$ cat src/rtl/mul_pkg.sv
// mul_pkg: shared state encoding, flag bit positions and default widths of the multiply issue stage.
package mul_pkg;
    localparam int DW_DEF    = 16;
    localparam int TAG_W_DEF = 4;
    localparam int FZ = 3;
    localparam int FN = 2;
    localparam int FC = 1;
    localparam int FV = 0;

    typedef enum logic [1:0] {
        IDLE  = 2'd0,
        START = 2'd1,
        WAIT  = 2'd2,
        HOLD  = 2'd3
    } state_t;

    function automatic logic [3:0] pack_flags(input logic z, input logic n, input logic c, input logic v);
        logic [3:0] f;
        f     = '0;
        f[FZ] = z;
        f[FN] = n;
        f[FC] = c;
        f[FV] = v;
        return f;
    endfunction
endpackage

$ cat src/rtl/mul_issue_ctrl_if.sv
// mul_issue_ctrl_if: op request, multiplier and writeback signals of the multiply issue stage.
interface mul_issue_ctrl_if
    import mul_pkg::*;
#(
    parameter int DW    = DW_DEF,
    parameter int TAG_W = TAG_W_DEF
);
    logic             in_valid;
    logic             in_ready;
    logic [DW-1:0]    in_a;
    logic [DW-1:0]    in_b;
    logic [TAG_W-1:0] in_tag;
    logic             mul_start;
    logic [DW-1:0]    mul_a;
    logic [DW-1:0]    mul_b;
    logic [DW-1:0]    mul_lo;
    logic [DW-1:0]    mul_hi;
    logic             mul_done;
    logic             mul_z;
    logic             mul_n;
    logic             out_valid;
    logic             out_ready;
    logic [DW-1:0]    out_lo;
    logic [DW-1:0]    out_hi;
    logic [TAG_W-1:0] out_tag;
    logic [3:0]       out_flags;
    logic             out_err;

    modport slave (
        input  in_valid, in_a, in_b, in_tag, mul_lo, mul_hi, mul_done, mul_z, mul_n, out_ready,
        output in_ready, mul_start, mul_a, mul_b, out_valid, out_lo, out_hi, out_tag, out_flags, out_err
    );

    modport master (
        output in_valid, in_a, in_b, in_tag, mul_lo, mul_hi, mul_done, mul_z, mul_n, out_ready,
        input  in_ready, mul_start, mul_a, mul_b, out_valid, out_lo, out_hi, out_tag, out_flags, out_err
    );
endinterface

$ cat src/rtl/mul_watchdog.sv
// mul_watchdog: counts enabled cycles since the last clear and flags when TIMEOUT_CYC-1 is reached.
module mul_watchdog #(
    parameter int TIMEOUT_CYC = 64
) (
    input  logic clk,
    input  logic rst,
    input  logic clr,
    input  logic en,
    output logic expired
);
    localparam int CW = $clog2(TIMEOUT_CYC);

    logic [CW-1:0] cnt;

    assign expired = cnt == CW'(TIMEOUT_CYC - 1);

    always_ff @(posedge clk or posedge rst)
        if (rst)
            cnt <= '0;
        else if (clr)
            cnt <= '0;
        else if (en && !expired)
            cnt <= cnt + CW'(1);
endmodule

$ cat src/rtl/mul_issue_ctrl.sv
// mul_issue_ctrl: issue/collect stage around a signed DWxDW multiplier; holds operands through the run
// and returns the product with {Z,N,C,V} flags, or a zero result with out_err when the watchdog fires.
module mul_issue_ctrl
    import mul_pkg::*;
#(
    parameter int DW          = DW_DEF,
    parameter int TAG_W       = TAG_W_DEF,
    parameter int TIMEOUT_CYC = 64
) (
    input logic             clk,
    input logic             rst,
    mul_issue_ctrl_if.slave bus
);
    state_t           state, state_n;
    logic             done_q, cap, expired, accept;
    logic [DW-1:0]    a_q, b_q, lo_q, hi_q;
    logic [TAG_W-1:0] tag_q;
    logic [3:0]       flags_q;
    logic             err_q;

    assign accept = (state == IDLE) && bus.in_valid;
    // only a fresh done edge counts, so a level left over from the previous op is ignored
    assign cap    = (state == WAIT) && bus.mul_done && !done_q;

    mul_watchdog #(.TIMEOUT_CYC(TIMEOUT_CYC)) u_wd (
        .clk     (clk),
        .rst     (rst),
        .clr     (state == START),
        .en      (state == WAIT),
        .expired (expired)
    );

    always_ff @(posedge clk or posedge rst)
        if (rst)
            state <= IDLE;
        else
            state <= state_n;

    always_comb begin
        state_n       = state;
        bus.in_ready  = 1'b0;
        bus.mul_start = 1'b0;
        bus.out_valid = 1'b0;
        case (state)
            IDLE: begin
                bus.in_ready = 1'b1;
                if (bus.in_valid) state_n = START;
            end
            START: begin
                bus.mul_start = 1'b1;
                state_n       = WAIT;
            end
            WAIT: if (cap || expired) state_n = HOLD;
            HOLD: begin
                bus.out_valid = 1'b1;
                if (bus.out_ready) state_n = IDLE;
            end
            default: state_n = IDLE;
        endcase
    end

    always_ff @(posedge clk or posedge rst)
        if (rst) begin
            done_q  <= 1'b0;
            a_q     <= '0;
            b_q     <= '0;
            tag_q   <= '0;
            lo_q    <= '0;
            hi_q    <= '0;
            flags_q <= '0;
            err_q   <= 1'b0;
        end else begin
            done_q <= bus.mul_done;
            if (accept) begin
                a_q   <= bus.in_a;
                b_q   <= bus.in_b;
                tag_q <= bus.in_tag;
            end
            // capture has priority over a timeout landing on the same cycle
            if (cap) begin
                lo_q    <= bus.mul_lo;
                hi_q    <= bus.mul_hi;
                flags_q <= pack_flags(bus.mul_z, bus.mul_n, 1'b0, bus.mul_hi != {DW{bus.mul_lo[DW-1]}});
                err_q   <= 1'b0;
            end else if (state == WAIT && expired) begin
                lo_q    <= '0;
                hi_q    <= '0;
                flags_q <= '0;
                err_q   <= 1'b1;
            end
        end

    assign bus.mul_a     = a_q;
    assign bus.mul_b     = b_q;
    assign bus.out_lo    = lo_q;
    assign bus.out_hi    = hi_q;
    assign bus.out_tag   = tag_q;
    assign bus.out_flags = flags_q;
    assign bus.out_err   = err_q;
endmodule

$ cat src/flat_wrapper.sv
// flat-port wrapper written by rule: the top's interface ports become plain ports
module mul_issue_ctrl_flat import mul_pkg::*;
#(
    parameter int DW          = DW_DEF,
    parameter int TAG_W       = TAG_W_DEF,
    parameter int TIMEOUT_CYC = 64
)
  (clk, rst, bus_in_valid, bus_in_a, bus_in_b, bus_in_tag, bus_mul_lo, bus_mul_hi, bus_mul_done, bus_mul_z, bus_mul_n, bus_out_ready, bus_in_ready, bus_mul_start, bus_mul_a, bus_mul_b, bus_out_valid, bus_out_lo, bus_out_hi, bus_out_tag, bus_out_flags, bus_out_err);
  mul_issue_ctrl_if #(.DW(DW), .TAG_W(TAG_W)) bus_i ();
  input logic clk;
  input logic rst;
  input wire logic [$bits(bus_i.in_valid)-1:0] bus_in_valid;
  input wire logic [$bits(bus_i.in_a)-1:0] bus_in_a;
  input wire logic [$bits(bus_i.in_b)-1:0] bus_in_b;
  input wire logic [$bits(bus_i.in_tag)-1:0] bus_in_tag;
  input wire logic [$bits(bus_i.mul_lo)-1:0] bus_mul_lo;
  input wire logic [$bits(bus_i.mul_hi)-1:0] bus_mul_hi;
  input wire logic [$bits(bus_i.mul_done)-1:0] bus_mul_done;
  input wire logic [$bits(bus_i.mul_z)-1:0] bus_mul_z;
  input wire logic [$bits(bus_i.mul_n)-1:0] bus_mul_n;
  input wire logic [$bits(bus_i.out_ready)-1:0] bus_out_ready;
  output wire logic [$bits(bus_i.in_ready)-1:0] bus_in_ready;
  output wire logic [$bits(bus_i.mul_start)-1:0] bus_mul_start;
  output wire logic [$bits(bus_i.mul_a)-1:0] bus_mul_a;
  output wire logic [$bits(bus_i.mul_b)-1:0] bus_mul_b;
  output wire logic [$bits(bus_i.out_valid)-1:0] bus_out_valid;
  output wire logic [$bits(bus_i.out_lo)-1:0] bus_out_lo;
  output wire logic [$bits(bus_i.out_hi)-1:0] bus_out_hi;
  output wire logic [$bits(bus_i.out_tag)-1:0] bus_out_tag;
  output wire logic [$bits(bus_i.out_flags)-1:0] bus_out_flags;
  output wire logic [$bits(bus_i.out_err)-1:0] bus_out_err;
  assign bus_i.in_valid = bus_in_valid;
  assign bus_i.in_a = bus_in_a;
  assign bus_i.in_b = bus_in_b;
  assign bus_i.in_tag = bus_in_tag;
  assign bus_i.mul_lo = bus_mul_lo;
  assign bus_i.mul_hi = bus_mul_hi;
  assign bus_i.mul_done = bus_mul_done;
  assign bus_i.mul_z = bus_mul_z;
  assign bus_i.mul_n = bus_mul_n;
  assign bus_i.out_ready = bus_out_ready;
  assign bus_in_ready = bus_i.in_ready;
  assign bus_mul_start = bus_i.mul_start;
  assign bus_mul_a = bus_i.mul_a;
  assign bus_mul_b = bus_i.mul_b;
  assign bus_out_valid = bus_i.out_valid;
  assign bus_out_lo = bus_i.out_lo;
  assign bus_out_hi = bus_i.out_hi;
  assign bus_out_tag = bus_i.out_tag;
  assign bus_out_flags = bus_i.out_flags;
  assign bus_out_err = bus_i.out_err;
  mul_issue_ctrl #(.DW(DW), .TAG_W(TAG_W), .TIMEOUT_CYC(TIMEOUT_CYC)) u_core (.clk(clk), .rst(rst), .bus(bus_i));
endmodule
$ cat config.mk
export PLATFORM = ihp-sg13g2
export DESIGN_NAME = mul_issue_ctrl_flat
export DESIGN_NICKNAME = d
export VERILOG_FILES = /design/src/rtl/mul_pkg.sv /design/src/rtl/mul_issue_ctrl_if.sv /design/src/rtl/mul_watchdog.sv /design/src/rtl/mul_issue_ctrl.sv /design/src/flat_wrapper.sv
export SDC_FILE = /design/constraint.sdc
export NUM_CORES = 1
export LEC_CHECK = 0
export BUFFER_PORTS_ARGS = -buffer_cell sg13g2_buf_4
export CAP_MARGIN = 20
export CORE_ASPECT_RATIO = 0.9
export CORE_MARGIN = 18
export CORE_UTILIZATION = 49
export CTS_CLUSTER_SIZE = 7
export DETAILED_ROUTE_END_ITERATION = 16
export PLACE_DENSITY = 0.81
export SETUP_SLACK_MARGIN = 0.02
export SLEW_MARGIN = 20
export SYNTH_ARGS = -nofsm -noshare
export SYNTH_HDL_FRONTEND = slang
export SYNTH_SLANG_ARGS = --single-unit
$ cat constraint.sdc
create_clock -name clk -period 3 [get_ports clk]
set_clock_uncertainty 0.15 [all_clocks]
set_input_delay 0.6 -clock clk [delete_from_list [all_inputs] [get_ports clk]]
set_output_delay 0.6 -clock clk [all_outputs]
set_load 0.03 [all_outputs]
==> impl_metrics.json, run 1 <==
{
  "synthDistinctLibCells": 25,
  "synth_comb_area_leader": "multiplexers",
  "track_usage_pct": 8.45,
  "place_inst": 464,
  "dr.pass1.iters": 4,
  "routed_via_density": 5.59,
  "cp.arrival_ns": 0.98,
  "dpl_cell_area_mm2": 0.00837,
  "finalCritPeriodShare_pct": 57.6,
  "cts_sinks": 81,
  "ctsHtreeMaxLevel": 4,
  "first_global_vias": 2915,
  "vias": 2773,
  "muxShareOfSynthArea_pct": 10.8,
  "design_area_mm2": 0.00884,
  "synth-simple-area-share_pct": 10.1,
  "wl_metal3_mm": 5.23,
  "cts_buffer_depth": 2,
  "status": "finished with violations",
  "grt_first_pass_wirelength_mm": 20.6,
  "cts_setup_buffers": 0,
  "metal2Wirelength_mm": 8.34,
  "cp-start-kind": "register",
  "period_needed_ns": 1.73,
  "violations": "fanout limit",
  "grt_max_degree": 17,
  "synth_seq_cells": 81,
  "dieArea_mm2": 0.0221,
  "io-pin-count": 151,
  "std_cell_rows": 28,
  "drv_fanout": 1,
  "critPathCaptureType": "output port",
  "cts_resized": 0,
  "max-cap-violations": 0,
  "critPathKind": "reg -> out",
  "diodes": 0,
  "coreArea_mm2": 0.0125,
  "yosysWarnings": 1,
  "max-slew-margin-rel_pct": 90.4,
  "ant_nets": 0,
  "cts-root-buf": "buf_4",
  "postRouteWirelength_mm": 13.8,
  "p_per_area_mw_per_mm2": 530,
  "wl_metal4_um": 204,
  "hold_viol_final": 0,
  "worstPathRequired_ns": 2.25,
  "syn_area_mm2": 0.00623,
  "path_clk_slew_ns": 0.04,
  "grt_overflow_total": 0,
  "rsz0062_at_grt": "no",
  "fmax_mhz": 578,
  "die_x_um": 155,
  "dp.final_hpwl_mm": 11.3,
  "drive_above_1_share_pct": 34.1,
  "cts_tree": "built",
  "drc_errors": 0,
  "avgSynthCellArea_um2": 20.8,
  "final_cells": 496,
  "synth_compound_area_share_pct": 7.80,
  "port_buffers": 149,
  "place.gp.congestion": 0.511,
  "die_h_um": 143,
  "ys_seq_area_share_pct": 63.7,
  "holdBufCountCts": 0,
  "timing.hold.ws_ns": 0.148,
  "maxSlewViolCount": 0,
  "synth_nets": 374,
  "wl_per_cell_um": 27.8,
  "hp-class": "reg -> reg",
  "clk_latency_ns": 0.33,
  "synthCells": 299,
  "num_tap_cells": 0,
  "p_total_mw": 4.69,
  "area_delta_synth_final_pct": 41.9,
  "initial_core_util_pct": 49.7,
  "numCtsBuffers": 17,
  "finalSetupTns_ns": 0,
  "p_leak_nw": 309,
  "setup_viol": 0,
  "cp_max_fo": 7,
  "drtIter0Drc": 150,
  "final_nets": 558,
  "synth_xor_area_share_pct": 0,
  "irDropWorstVdd_mv": 7.75,
  "antenna_found_initial": 0,
  "worstMarginPinSlew_ns": 0.240
}
[critical path, cell delays in order, from the launching register on]
cell and delay, ns:
dfrbpq_1 0.23, nor2_1 0.23, buf_4 0.19
[Yosys cell counts]
| cell | instances | area (um2) |
|---|---|---|
| nand4_1 | 3 | 32.7 |
| a21oi_1 | 7 | 63.5 |
| nor2_1 | 6 | 43.5 |
| nand2b_2 | 1 | 14.5 |
| a221oi_1 | 2 | 29.0 |
| nand3_1 | 3 | 27.2 |
| and2_1 | 1 | 9.07 |
| nor2b_1 | 2 | 18.1 |
| nor3_1 | 4 | 36.3 |
| and4_1 | 2 | 29.0 |
| mux2_1 | 37 | 671 |
| buf_1 | 1 | 7.26 |
| nand2b_1 | 3 | 27.2 |
| nor4_1 | 3 | 32.7 |
| and3_1 | 5 | 63.5 |
| nor2_2 | 1 | 10.9 |
| a22oi_1 | 2 | 21.7 |
| dfrbpq_1 | 81 | 3970 |
| tielo | 1 | 7.26 |
| buf_8 | 7 | 165 |
| inv_1 | 44 | 240 |
| nor3_2 | 1 | 16.3 |
| buf_4 | 4 | 58.1 |
| nand2_1 | 37 | 269 |
| o21ai_1 | 41 | 372 |
[sequential cells by signal (all words and copies together) (netlist names)]
signal / cells
u_core.bus.mul_a: 16
u_core.bus.mul_b: 16
u_core.bus.out_hi: 16
u_core.bus.out_lo: 16
u_core.u_wd.cnt: 6
u_core.bus.out_tag: 4
u_core.bus.out_flags: 3
u_core.state: 2
u_core.bus.out_err: 1
u_core.done_q: 1
[where the power goes]
part           total (mW)  internal (mW)  switching [mW]
registers            2.37           2.16           0.206
logic                1.61          0.767           0.841
clock network       0.710          0.417           0.293
total                4.69           3.35            1.34
[final timing paths]
check / from / endpoint / slack [ns] / depth (start not counted)
min reg2reg: u_core.bus.out_flags[0] / u_core.bus.out_flags[0] / 0.15 / 2
max: u_core.state[0] / bus_in_ready / 1.27 / 2
min in group asynchronous: rst / u_core.bus.mul_a[15] / 0.53 / 3
max reg2reg: u_core.state[0] / u_core.bus.mul_a[5] / 1.39 / 5
max in group asynchronous: rst / u_core.bus.out_lo[12] / 1.61 / 5
min: u_core.bus.out_flags[0] / u_core.bus.out_flags[0] / 0.15 / 2
[routing by layer]
metal | track usage (%) | share of wire (%) | vias to the layer above
Metal1 | - | - | 1443
Metal2 | 24.1 | 61 | 1295
Metal3 | 11.5 | 38 | 35
Metal4 | 0 | 1.5 | 0
Metal5 | 0 | 0 | -
[final cells by class]
type / instances / area (um2)
flip-flops and latches: 81 / 3970
repair buffers: 177 / 2370
multi-input cells: 161 / 1790
inverters: 44 / 240
tie cells: 1 / 7.26
clock inverters: 15 / 81.6
fillers: 565 / 3710
clock buffers: 17 / 392
[stage by stage]
stage,worst slack [ns],utilization [%]
after detailed placement,1.26,66.7
after CTS,1.25,70.5
after global placement,1.26,66.7
after floorplan,0.638,-
after global routing,1.19,70.5
final,1.27,70.5
[logic make-up after synthesis]
group	Yosys count
multiplexers	37
AND/OR/NAND/NOR	72
buffers and inverters	56
AO/OA/AOI/OAI	52
other	1
flip-flops	81
[placed cells by master, fill, tap and decap left out, drive strengths merged, types with 2 or more instances in the layout]
cell type,instances
and3,5
a221oi,2
nand2,37
nand4,3
nor4,3
and4,2
nand2b,4
o21ai,41
nor2b,2
nor2,7
a21oi,7
nand3,3
mux2,37
a22oi,2
inv,59
buf,194
dfrbpq,81
nor3,5
(Power assumes the default switching activity.)
==> run 2: changes to the inputs <==
--- a/config.mk
+++ b/config.mk
@@ -9,10 +9,10 @@
 export CAP_MARGIN = 20
 export CORE_ASPECT_RATIO = 0.9
 export CORE_MARGIN = 18
-export CORE_UTILIZATION = 49
+export CORE_UTILIZATION = 44
 export CTS_CLUSTER_SIZE = 7
 export DETAILED_ROUTE_END_ITERATION = 16
-export PLACE_DENSITY = 0.81
+export PLACE_DENSITY = 0.77
 export SETUP_SLACK_MARGIN = 0.02
 export SLEW_MARGIN = 20
 export SYNTH_ARGS = -nofsm -noshare
==> constraint.sdc (replaced) <==
create_clock -name clk -period 1.4 [get_ports clk]
set_clock_uncertainty 0.15 [all_clocks]
set_input_delay 0.28 -clock clk [delete_from_list [all_inputs] [get_ports clk]]
set_output_delay 0.28 -clock clk [all_outputs]
set_load 0.03 [all_outputs]
==> impl_metrics.json, run 2 (synthesized netlist as in run 1, its figures left out) <==
{
  "critPathCaptureType": "output port",
  "metal2Wirelength_mm": 9.42,
  "path_clk_slew_ns": 0.04,
  "p_leak_nw": 331,
  "numCtsBuffers": 17,
  "irDropWorstVdd_mv": 14.4,
  "place.gp.congestion": 0.514,
  "wl_metal3_mm": 6.21,
  "cts-root-buf": "buf_4",
  "cts_sinks": 81,
  "drc_errors": 0,
  "worstPathRequired_ns": 0.97,
  "dieArea_mm2": 0.0240,
  "dr.pass1.iters": 4,
  "cp-start-kind": "register",
  "cp.arrival_ns": 0.88,
  "cts_tree": "built",
  "drv_fanout": 1,
  "grt_overflow_total": 0,
  "maxSlewViolCount": 0,
  "grt_max_degree": 17,
  "area_delta_synth_final_pct": 63.7,
  "finalCritPeriodShare_pct": 93.8,
  "die_x_um": 161,
  "max-slew-margin-rel_pct": 89.9,
  "dpl_cell_area_mm2": 0.00851,
  "violations": "fanout limit",
  "clk_latency_ns": 0.33,
  "finalSetupTns_ns": 0,
  "hp-class": "in -> reg",
  "wl_per_cell_um": 28.3,
  "design_area_mm2": 0.0102,
  "ant_nets": 0,
  "p_per_area_mw_per_mm2": 1010,
  "postRouteWirelength_mm": 16.3,
  "coreArea_mm2": 0.0137,
  "drive_above_1_share_pct": 33.1,
  "rsz0062_at_grt": "yes",
  "final_util_pct": 74.6,
  "dp.final_hpwl_mm": 11.4,
  "wl_metal4_um": 686,
  "vias": 3116,
  "io-pin-count": 151,
  "final_nets": 639,
  "max-cap-violations": 0,
  "initial_core_util_pct": 45.6,
  "setup_viol": 0,
  "hold_viol_final": 0,
  "routed_via_density": 5.40,
  "antenna_found_initial": 0,
  "drtIter0Drc": 203,
  "cp_max_fo": 7,
  "port_buffers": 149,
  "std_cell_rows": 29,
  "final_cell_mix": "buf_4, dfrbpq_1, dlygate4sd3_1",
  "status": "finished with violations",
  "fmax_mhz": 761,
  "final_common_cell": "buf_4",
  "period_needed_ns": 1.31,
  "num_tap_cells": 0,
  "diodes": 0,
  "worstMarginPinSlew_ns": 0.254,
  "first_global_vias": 3329,
  "die_h_um": 149,
  "grt_first_pass_wirelength_mm": 24.4,
  "track_usage_pct": 9.17,
  "critPathKind": "reg -> out",
  "cts_buffer_depth": 2,
  "ctsHtreeMaxLevel": 4
}
## run 2: cell types whose count changed in the layout (fill, tap and decap cells not counted), moves of 2 or more
cell and delta:
dfrbpq_2 +2, dlygate4sd3_1 +72, buf_2 +11, buf_8 +5, inv_2 +2, inv_1 -2, buf_1 -8, dfrbpq_1 -2
## run 2: layout make-up
cell class,count,area (um2)
Clock inverter,15,81.6
Clock buffer,17,392
Timing Repair Buffer,258,3720
Tie cell,1,7.26
Multi-Input combinational cell,161,1790
Sequential cell,81,3970
Fill cell,528,3480
Inverter,44,243
## run 2: critical path, cell delays in order, from the launching register on
cell,delay (ns)
dfrbpq_2,0.21
buf_8,0.09
inv_1,0.06
nor2_2,0.07
buf_4,0.12
## run 2: worst paths after layout
check,start,endpoint,slack [ns],cells after the start
max reg2reg,u_core.state[0],u_core.bus.out_hi[11],0.14,5
max,u_core.state[1],bus_out_valid,0.09,4
min,bus_in_valid,u_core.state[0],0.11,3
min reg2reg,u_core.bus.out_lo[0],u_core.bus.out_lo[0],0.15,2
max in group asynchronous,rst,u_core.bus.mul_a[4],0.64,4
min in group asynchronous,rst,u_core.bus.out_hi[4],0.18,3
## run 2: power breakdown
part           internal, mW  switching [mW]  total, mW
clock                 0.893           0.630       1.52
combinational          1.82            1.90       3.72
sequential             4.64           0.463       5.10
total                  7.35            2.99       10.3
## run 2: layer usage
metal / vias to the layer above / share of wire (%) / GRT usage, %
Metal5: - / 0 / 0
Metal4: 0 / 4.2 / 0.830
Metal1: 1599 / - / -
Metal2: 1420 / 58 / 25.3
Metal3: 97 / 38 / 12.4
## run 2: timing repair
| action | in CTS | in global routing |
|---|---|---|
| resized for setup | 3 | 4 |
| endpoints found under the setup margin | 1 | 27 |
| hold buffers | 71 | 1 |
| setup buffers | 0 | 2 |
| endpoints found under the hold margin | 71 | 1 |
| pin swaps | 0 | 1 |
## run 2: per-stage QoR
stage	total power [mW]	cells	setup WS [ns]	hold slack [ns]
detailed placement	8.64	471	0.0967	0.143
finish	10.3	577	0.0866	0.106
floorplan	6.95	299	0.0569	0.134
CTS	10.3	574	0.0349	0.00683
global placement	8.56	471	0.150	0.142
global route	10.8	577	0.0151	0.111
==> run 3: changes to the inputs <==
--- a/config.mk
+++ b/config.mk
@@ -5,14 +5,15 @@
 export SDC_FILE = /design/constraint.sdc
 export NUM_CORES = 1
 export LEC_CHECK = 0
+export ABC_AREA = 1
 export BUFFER_PORTS_ARGS = -buffer_cell sg13g2_buf_4
 export CAP_MARGIN = 20
 export CORE_ASPECT_RATIO = 0.9
 export CORE_MARGIN = 18
-export CORE_UTILIZATION = 44
+export CORE_UTILIZATION = 45
 export CTS_CLUSTER_SIZE = 7
 export DETAILED_ROUTE_END_ITERATION = 16
-export PLACE_DENSITY = 0.77
+export PLACE_DENSITY = 0.78
 export SETUP_SLACK_MARGIN = 0.02
 export SLEW_MARGIN = 20
 export SYNTH_ARGS = -nofsm -noshare
==> impl_metrics.json, run 3 <==
{
  "status": "finished with violations",
  "violations": "fanout limit",
  "diodes": 0,
  "cts_sinks": 81,
  "synthCells": 322,
  "critPathKind": "reg -> out",
  "drc_errors": 0,
  "finalCritPeriodShare_pct": 92.4,
  "finalSetupTns_ns": 0,
  "std_cell_rows": 29,
  "r2r-start": "u_core.state[1]",
  "cp.arrival_ns": 0.86,
  "seqPwrFrac_pct": 49.3,
  "cts_setup_buffers": 0,
  "p_sw_mw": 2.94,
  "synthDistinctLibCells": 19,
  "synth-main-ff-cell": "dfrbpq_1",
  "io-pin-count": 151,
  "period_needed_ns": 1.29,
  "antenna_found_initial": 0,
  "reg2reg_slack_ns": 0.15,
  "vias": 3213,
  "die_h_um": 149,
  "area_delta_synth_final_pct": 60.4,
  "setup_viol": 0,
  "first_global_vias": 3366,
  "wl_per_cell_um": 26.8,
  "path_clk_slew_ns": 0.04,
  "yosysWarnings": 1,
  "yosysTopAreaCell": "dfrbpq_1",
  "track_usage_pct": 9.10,
  "postRouteWirelength_mm": 16.2,
  "numCtsBuffers": 17,
  "synth_comb_area_leader": "simple AND/OR/NAND/NOR gates",
  "final_util_pct": 74.9,
  "max-cap-violations": 0,
  "critPathCaptureType": "output port",
  "hp-class": "in -> async",
  "p_comb_share_pct": 35.8,
  "drive_above_1_share_pct": 30.2,
  "fmax_mhz": 773,
  "num_tap_cells": 0,
  "use_metal3_pct": 12.1,
  "die_x_um": 162,
  "max-slew-margin-rel_pct": 90.5,
  "p_leak_nw": 331,
  "cts-root-buf": "buf_4",
  "avgSynthCellArea_um2": 19.9,
  "grt_first_pass_wirelength_mm": 24.2,
  "worstPathRequired_ns": 0.97,
  "dp.final_hpwl_mm": 11.6,
  "port_buffers": 149,
  "initial_core_util_pct": 46.7,
  "final_common_cell": "buf_4",
  "ant_nets": 0,
  "ctsHtreeMaxLevel": 4,
  "synth_nets": 397,
  "top_usage_layer": "Metal2",
  "yosys.cell_count.top_type": "dfrbpq_1",
  "coreArea_mm2": 0.0137,
  "irDropWorstVdd_mv": 14.4,
  "n_fill_cell": 538,
  "synth_compound_area_share_pct": 5.94,
  "final_cell_mix": "buf_4, dfrbpq_1, dlygate4sd3_1",
  "seq_area_mm2": 0.00397,
  "muxShareOfSynthArea_pct": 10.2,
  "cts_buffer_depth": 2,
  "multi_input_area_mm2": 0.00189,
  "place.gp.congestion": 0.525,
  "pwr-share-clk_pct": 14.9,
  "p_per_area_mw_per_mm2": 991,
  "cp_cell_sequence": "inv_1 > nor2_2 > buf_4",
  "crit_slowest_cell": "dfrbpq_1",
  "internal-power_mw": 7.26,
  "place_inst": 499,
  "ys_seq_area_share_pct": 61.9,
  "synth_seq_cells": 81,
  "cp-start-kind": "register",
  "ys_top_cells_by_area": "dfrbpq_1, mux2_1, nand3_1",
  "dr.pass1.iters": 4,
  "grt_max_degree": 17,
  "hold_viol_final": 0,
  "synthTopCellsByCount": "dfrbpq_1, inv_1, nand3_1",
  "synth_xor_area_share_pct": 0,
  "cts_tree": "built",
  "rsz0062_at_grt": "no",
  "use_metal2_pct": 26.0,
  "synth-simple-area-share_pct": 13.3,
  "maxSlewViolCount": 0,
  "worstMarginPinSlew_ns": 0.238,
  "drtIter0Drc": 143,
  "switching_share_pct": 28.8,
  "routed_via_density": 5.33,
  "final_cells": 603,
  "drv_fanout": 1,
  "use_metal4_pct": 0.135,
  "grt_overflow_total": 0,
  "clk_latency_ns": 0.33,
  "dieArea_mm2": 0.0242,
  "cp_max_fo": 4,
  "syn_area_mm2": 0.00641,
  "critPathLaunch": "u_core.state[0]",
  "final_nets": 665,
  "synth_top_area_share_pct": 61.9,
  "critPathMaxStageDelay_ns": 0.23
}
==> run 3: changes by cell type after synthesis, moves of 3 or more <==
cell | before | now
and3_1 | 5 | 0
buf_4 | 4 | 8
nand2_1 | 37 | 29
nand3_1 | 3 | 43
nor2_1 | 6 | 14
nor4_1 | 3 | 0
o21ai_1 | 41 | 37
==> run 3: final cells by class <==
| cell class | count | share of cell area, % |
|---|---|---|
| clock buffer | 17 | 3.81 |
| tie | 1 | 0.0706 |
| sequential | 81 | 38.6 |
| multi-input combinational | 179 | 18.4 |
| timing repair buffer | 266 | 36.0 |
| clock inverter | 15 | 0.794 |
| inverter | 44 | 2.35 |
==> run 3: path summary, 6_finish.rpt <==
kind | end | cells past startpoint
min reg2reg | u_core.bus.out_hi[6] | 2
max in group asynchronous | u_core.bus.out_lo[4] | 4
max | bus_mul_start | 3
max reg2reg | u_core.bus.out_lo[11] | 6
min | u_core.bus.mul_b[6] | 2
min in group clk | u_core.state[0] | 5
==> run 3: timing repair <==
action	4_1_cts	5_1_grt
resized for setup	0	1
hold buffers	70	2
hold endpoints to repair	70	2
setup endpoints to repair	0	1
==> run 3: power by group through the flow <==
| stage | Combinational (mW) | Clock (mW) | Sequential (mW) |
|---|---|---|---|
| finish | 3.65 | 1.52 | 5.02 |
| detailed placement | 3.52 | 0 | 5.03 |
| CTS | 3.66 | 1.55 | 5.00 |
| global placement | 3.47 | 0 | 5.00 |
| floorplan | 1.05 | 0 | 5.81 |
| global route | 3.89 | 1.66 | 5.11 |
==> run 3: logic make-up after synthesis <==
kind of cell           count (synthesis)
other                                  1
flip-flops                            81
buffers and inverters                 61
AND/OR/NAND/NOR                      101
AO/OA/AOI/OAI                         42
multiplexers                          36
==> run 3: stage by stage <==
step | setup slack [ns] | hold WS [ns] | power (mW) | area, um2
after floorplan | 0.0569 | 0.126 | 6.86 | 6410
after global placement | 0.209 | 0.136 | 8.47 | 8630
after detailed placement | 0.181 | 0.142 | 8.54 | 8630
after CTS | 0.0428 | 0.00293 | 10.2 | 10200
after global routing | 0.0337 | 0.0560 | 10.7 | 10300
final | 0.107 | 0.0794 | 10.2 | 10300
==> run 3: critical path, delay by kind of cell (launching register included) <==
| family | cells | cell delay, ns |
|---|---|---|
| DFF | 1 | 0.23 |
| and+or+nand+nor | 1 | 0.09 |
| buffers and inverters | 2 | 0.21 |
==> run 3: routing by layer <==
metal,routed length [um],vias to the layer above
Metal1,-,1675
Metal2,10000,1503
Metal5,0,-
Metal4,298,0
Metal3,5830,35
